===== src/rtl/timer_text_writer_if.sv =====
// Character RAM write port A: address, ASCII data and a one-cycle write strobe.
interface timer_text_writer_if;
    logic [12:0] charRamAddrA;
    logic [6:0]  charRamDataA;
    logic        charRamWeA;

    modport master (output charRamAddrA, output charRamDataA, output charRamWeA);
    modport slave  (input  charRamAddrA, input  charRamDataA, input  charRamWeA);
endinterface


===== src/rtl/timer_text_writer.sv =====
// BCD mm:ss game timer; once per frame, writes "MM:SS" into char RAM via port A.
module timer_text_writer #(
    parameter logic [12:0] BASE_ADDR = 13'd36
) (
    input  logic                        clock25MHz,
    input  logic                        resetN,
    input  logic                        tick,
    input  logic                        runEn,
    input  logic                        clear,
    input  logic                        frameStart,
    timer_text_writer_if.master         ramA,
    output logic                        busy,
    output logic                        timeMaxed
);

    typedef enum logic {IDLE, WRITE} stateT;

    stateT      state;
    logic [3:0] mT, mO, sT, sO;
    logic [3:0] shMT, shMO, shST, shSO;
    logic [2:0] idx;
    logic [2:0] nxtIdx;
    logic       advance;

    assign timeMaxed = (mT == 4'd9) && (mO == 4'd9) && (sT == 4'd5) && (sO == 4'd9);
    assign advance   = tick & runEn & ~timeMaxed;
    assign nxtIdx    = idx + 3'd1;

    function automatic logic [6:0] glyph(input logic [2:0] i, input logic [3:0] a,
                                         input logic [3:0] b, input logic [3:0] c,
                                         input logic [3:0] d);
        case (i)
            3'd0:    glyph = 7'h30 + {3'b000, a};
            3'd1:    glyph = 7'h30 + {3'b000, b};
            3'd3:    glyph = 7'h30 + {3'b000, c};
            3'd4:    glyph = 7'h30 + {3'b000, d};
            default: glyph = 7'h3A;
        endcase
    endfunction

    // Carry chain; 99:59 is excluded by advance, so mT never needs to wrap.
    always_ff @(posedge clock25MHz or negedge resetN) begin
        if (!resetN) begin
            mT <= '0; mO <= '0; sT <= '0; sO <= '0;
        end else if (clear) begin
            mT <= '0; mO <= '0; sT <= '0; sO <= '0;
        end else if (advance) begin
            if (sO == 4'd9) begin
                sO <= '0;
                if (sT == 4'd5) begin
                    sT <= '0;
                    if (mO == 4'd9) begin
                        mO <= '0;
                        mT <= mT + 4'd1;
                    end else begin
                        mO <= mO + 4'd1;
                    end
                end else begin
                    sT <= sT + 4'd1;
                end
            end else begin
                sO <= sO + 4'd1;
            end
        end
    end

    // idx names the character currently presented on port A.
    always_ff @(posedge clock25MHz or negedge resetN) begin
        if (!resetN) begin
            state             <= IDLE;
            idx               <= '0;
            shMT <= '0; shMO <= '0; shST <= '0; shSO <= '0;
            ramA.charRamAddrA <= '0;
            ramA.charRamDataA <= '0;
            ramA.charRamWeA   <= 1'b0;
            busy              <= 1'b0;
        end else begin
            case (state)
                IDLE: begin
                    ramA.charRamWeA <= 1'b0;
                    if (frameStart) begin
                        state             <= WRITE;
                        shMT <= mT; shMO <= mO; shST <= sT; shSO <= sO;
                        idx               <= '0;
                        busy              <= 1'b1;
                        ramA.charRamWeA   <= 1'b1;
                        ramA.charRamAddrA <= BASE_ADDR;
                        ramA.charRamDataA <= glyph(3'd0, mT, mO, sT, sO);
                    end
                end
                WRITE: begin
                    if (idx == 3'd4) begin
                        state           <= IDLE;
                        ramA.charRamWeA <= 1'b0;
                        busy            <= 1'b0;
                    end else begin
                        idx               <= nxtIdx;
                        ramA.charRamAddrA <= BASE_ADDR + {10'd0, nxtIdx};
                        ramA.charRamDataA <= glyph(nxtIdx, shMT, shMO, shST, shSO);
                    end
                end
                default: state <= IDLE;
            endcase
        end
    end

endmodule

===== src/flat_wrapper.sv =====
// flat-port wrapper written by rule: the top's interface ports become plain ports
module timer_text_writer_flat 
#(
    parameter logic [12:0] BASE_ADDR = 13'd36
)
  (clock25MHz, resetN, tick, runEn, clear, frameStart, busy, timeMaxed, ramA_charRamAddrA, ramA_charRamDataA, ramA_charRamWeA);
  timer_text_writer_if ramA_i ();
  input  logic clock25MHz;
  input  logic resetN;
  input  logic tick;
  input  logic runEn;
  input  logic clear;
  input  logic frameStart;
  output logic busy;
  output logic timeMaxed;
  output wire logic [$bits(ramA_i.charRamAddrA)-1:0] ramA_charRamAddrA;
  output wire logic [$bits(ramA_i.charRamDataA)-1:0] ramA_charRamDataA;
  output wire logic [$bits(ramA_i.charRamWeA)-1:0] ramA_charRamWeA;
  assign ramA_charRamAddrA = ramA_i.charRamAddrA;
  assign ramA_charRamDataA = ramA_i.charRamDataA;
  assign ramA_charRamWeA = ramA_i.charRamWeA;
  timer_text_writer #(.BASE_ADDR(BASE_ADDR)) u_core (.clock25MHz(clock25MHz), .resetN(resetN), .tick(tick), .runEn(runEn), .clear(clear), .frameStart(frameStart), .ramA(ramA_i), .busy(busy), .timeMaxed(timeMaxed));
endmodule

===== config.mk =====
export PLATFORM = asap7
export DESIGN_NAME = timer_text_writer_flat
export DESIGN_NICKNAME = d
export VERILOG_FILES = /design/src/rtl/timer_text_writer_if.sv /design/src/rtl/timer_text_writer.sv /design/src/flat_wrapper.sv
export SDC_FILE = /design/constraint.sdc
export NUM_CORES = 1
export LEC_CHECK = 0
export BUFFER_PORTS_ARGS = -buffer_cell BUFx4_ASAP7_75t_R
export CORE_MARGIN = 0.75
export CORE_UTILIZATION = 60
export CORNER = BC
export DETAILED_ROUTE_END_ITERATION = 10
export PLACE_DENSITY = 0.83
export SYNTH_ARGS = -nofsm -noshare
export SYNTH_HDL_FRONTEND = slang
export SYNTH_SLANG_ARGS = --single-unit
export TNS_END_PERCENT = 20

===== constraint.sdc =====
# times in ps, capacitances in fF
create_clock -name clock25MHz -period 300 [get_ports clock25MHz]
set_input_delay 30 -clock clock25MHz [delete_from_list [all_inputs] [get_ports clock25MHz]]
set_output_delay 30 -clock clock25MHz [all_outputs]
set_load 1 [all_outputs]

==> impl_metrics.csv <==
group,metric,value,unit
die,start_util,62.30,%
sta,slew_headroom,74.26,%
worst_setup_path,worst-path-buf-inv,2,
sta,whs,9.097,ps
sta,fin_setup_tns,0,ps
layout,syn_to_final_growth,13.65,%
sta,max_freq,4.123,GHz
cts,cts_buffers,5,
detailed_routing,wl_m3,307,um
worst_setup_path,arrival,213,ps
cts,root_buffer,"BUFx2",
sta,final-setup-viol-count,0,
place,portBuffers,19,
detailed_routing,drt_iter0_markers,46,
detailed_routing,m2Wirelength,220,um
layout,nNetsFinal,318,
yosys,ys_ff_latch,44,
cts,clk_latency,41,ps
detailed_routing,drc_errors,0,
global_route,track_usage,9.260,%
cts,clkSlewWorstSetupHoldPaths,30,ps
worst_hold_path,worst_hold_path_type,"primary input to flip-flop",
worst_setup_path,critical_path.max_fanout,7,
yosys,synth_comb_area_leader,"compound AO/OA/AOI/OAI gates",
layout,antenna_cells,0,
detailed_routing,routedWlPerCell,1.637,um
die,rows,28,
die,die_x,9.312,um
cts,cts_setup_buffers,0,
yosys,avgSynthCellArea,0.1442,um^2
global_route,grt_start_max_net_pins,45,
global_route,grt_pass1_vias,2227,
flow_run,maxCapViolations,0,
detailed_routing,via_count,2457,
worst_setup_path,critPathTopFamily,"simple AND/OR/NAND/NOR gates",
die,ios,29,
global_route,grt_pass1_wl,1027,um
sta,fin_worst_skew,4.209,ps
yosys,synth_compound_area_share,22.09,%
worst_setup_path,startpoint_type,"flip-flop",
yosys,syn_inst,254,
cts,cts_tree,"done",
place,place_hpwl,443.6,um
worst_setup_path,max_stage_delay,61,ps
worst_setup_path,slowest_stage,"DFFASRHQNx1",
worst_setup_path,critPathCaptureType,"output pin",
yosys,ys_seq_area_share,45.54,%
die,fp.dieH,9.312,um
yosys,synth-adder-area-share,0,%
detailed_routing,drtPass1Iterations,3,
place,gp_congestion,0.5793,
die,core_area,58.79,um^2
layout,fillers,317,
layout,layout_common_cells,"DFFASRHQNx1 (44), TIEHIx1 (44), INVx1 (26)",
detailed_routing,ant_nets,0,
worst_setup_path,critical_path.cell_chain,"INVx1 > AND4x2 > AND4x1 > BUFx4",
place,dp_cells,359,
layout,final_cell_count_no_fill,369,
detailed_routing,drt_wl_total,604,um
yosys,synth-xor-area-share,2.667,%
sta,hold_viol,0,
power,power.leakage,19.43,nW
power,power,0.0008964,W
yosys,synthFlopType,"DFFASRHQNx1",
cts,clock_path_buffers,2,
detailed_routing,dr_wl_m4,57,um
yosys,synthDistinctLibCells,41,
worst_setup_path,timing_worst_setup_path_type,"flip-flop to output pin",
layout,drive_gt1_share,30.03,%
yosys,async_reset_ff_share,100.0,%
power,vdd_ir_drop_max,4707,uV
cts,clock-sinks,44,
sta,post-route-min-period,242.5,ps
worst_setup_path,worstPathRequired,270,ps
cts,cts_htree_levels,2,
sta,min_period_over_period,80.85,%
detailed_routing,viasPerCell,6.659,
die,dieArea,86.71,um^2
yosys,yosys.area_share.simple,20.78,%
sta,worst_slew_pin_slew,82.35,ps
sta,grt_setup_unrepaired,"no",
power,powerDensity,21530,nW/um^2
run_status,status,"complete, no violations",
yosys,yosysWarnings,1,
yosys,netlist_area,36.63,um^2
sta,slew_violations,0,
global_route,grt-ovfl-total,0,
-- final timing paths --
kind                                                to  cells past startpoint                         from  slack [ps]
setup / recovery                             timeMaxed                      4                 u_core.sT[0]          57
hold / removal                           u_core.idx[0]                      3                   frameStart           9
setup reg to reg                          u_core.mO[3]                      5                 u_core.sT[1]          93
hold reg to reg            u_core.ramA.charRamDataA[4]                      1  u_core.ramA.charRamDataA[4]          38
max in group asynchronous       u_core.ramA.charRamWeA                      2                       resetN         266
min in group asynchronous                 u_core.sO[1]                      2                       resetN          10
-- Yosys cell counts (3+ instances only) --
| library cell | number | area share [%] |
|---|---|---|
| DFFASRHQNx1 | 44 | 46 |
| INVx1 | 26 | 3.1 |
| NAND2x1 | 23 | 5.5 |
| OA21x2 | 21 | 5.9 |
| BUFx2 | 18 | 3.6 |
| AO21x1 | 16 | 3.8 |
| AND2x2 | 13 | 3.1 |
| AND3x1 | 8 | 1.9 |
| OA211x2 | 7 | 2.2 |
| OAI21x1 | 7 | 2.2 |
| OR3x1 | 7 | 1.7 |
| OR4x1 | 6 | 1.7 |
| OAI22x1 | 5 | 2.0 |
| OR5x1 | 5 | 1.6 |
| AOI21x1 | 4 | 1.3 |
| NOR2x1 | 4 | 0.96 |
| AND4x1 | 3 | 0.84 |
| AO31x2 | 3 | 1.9 |
| OR2x2 | 3 | 0.72 |
| XNOR2x2 | 3 | 1.3 |
-- routing by layer --
metal | track usage, % | vias up | share of wire [%]
M1 | - | 923 | -
M2 | 20.71 | 1366 | 36
M3 | 18.66 | 151 | 51
M4 | 3.097 | 17 | 9.4
M5 | 2.998 | 0 | 3.0
M6 | 0 | 0 | 0
M7 | 0 | - | 0
-- cell type report --
type / instances / area, um^2 / area share (%)
clock buffer: 7 / 0.6707 / 1.611
clock inverter: 1 / 0.07290 / 0.1751
inverter: 30 / 1.400 / 3.363
multi-input combinational: 156 / 16.68 / 40.07
sequential: 44 / 16.68 / 40.07
tap: 56 / 1.633 / 3.923
tie: 53 / 2.318 / 5.569
timing repair buffer: 22 / 2.172 / 5.219
-- worst min-delay path, cell delays in order --
cell and delay, ps:
BUFx4 17, OR3x1 13, OAI21x1 5
-- state kept, by name, summed over array words and instances (netlist names) --
name                      cells
u_core.ramA.charRamAddrA      2
u_core.shST                   4
u_core.busy                   1
u_core.state                  1
u_core.sO                     4
u_core.ramA.charRamWeA        1
u_core.mO                     4
u_core.sT                     4
u_core.shMT                   4
u_core.shMO                   4
u_core.ramA.charRamDataA      5
u_core.mT                     4
u_core.shSO                   4
u_core.idx                    2
-- metrics by stage --
step	setup WS, ps	instance area (um^2)	utilization [%]
2_1_floorplan	113.3	38.86	-
3_3_place_gp	102.2	40.74	69.30
3_5_place_dp	99.03	40.74	69.30
4_1_cts	58.81	41.55	70.68
5_1_grt	50.74	41.63	70.81
6_report	57.46	41.63	70.81
-- timing repair --
item | in CTS | in global routing
gates resized for setup | 0 | 0
hold endpoints to repair | 2 | 1
hold buffers | 1 | 1
-- power by group --
| group | total [W] | internal, W | switching [W] |
|---|---|---|---|
| Combinational | 0.000399 | 0.000226 | 0.000173 |
| Sequential | 0.000374 | 0.000292 | 0.0000818 |
| Clock | 0.000123 | 0.0000513 | 0.0000721 |
-- kinds of logic after synthesis --
| kind of cell | after synthesis |
|---|---|
| buffers and inverters | 52 |
| other | 2 |
| DFF | 44 |
| xor gates and xnor gates | 6 |
| and+or+nand+nor | 80 |
| AOI/OAI and AO/OA | 70 |
Power figures use the tool's default switching activity.
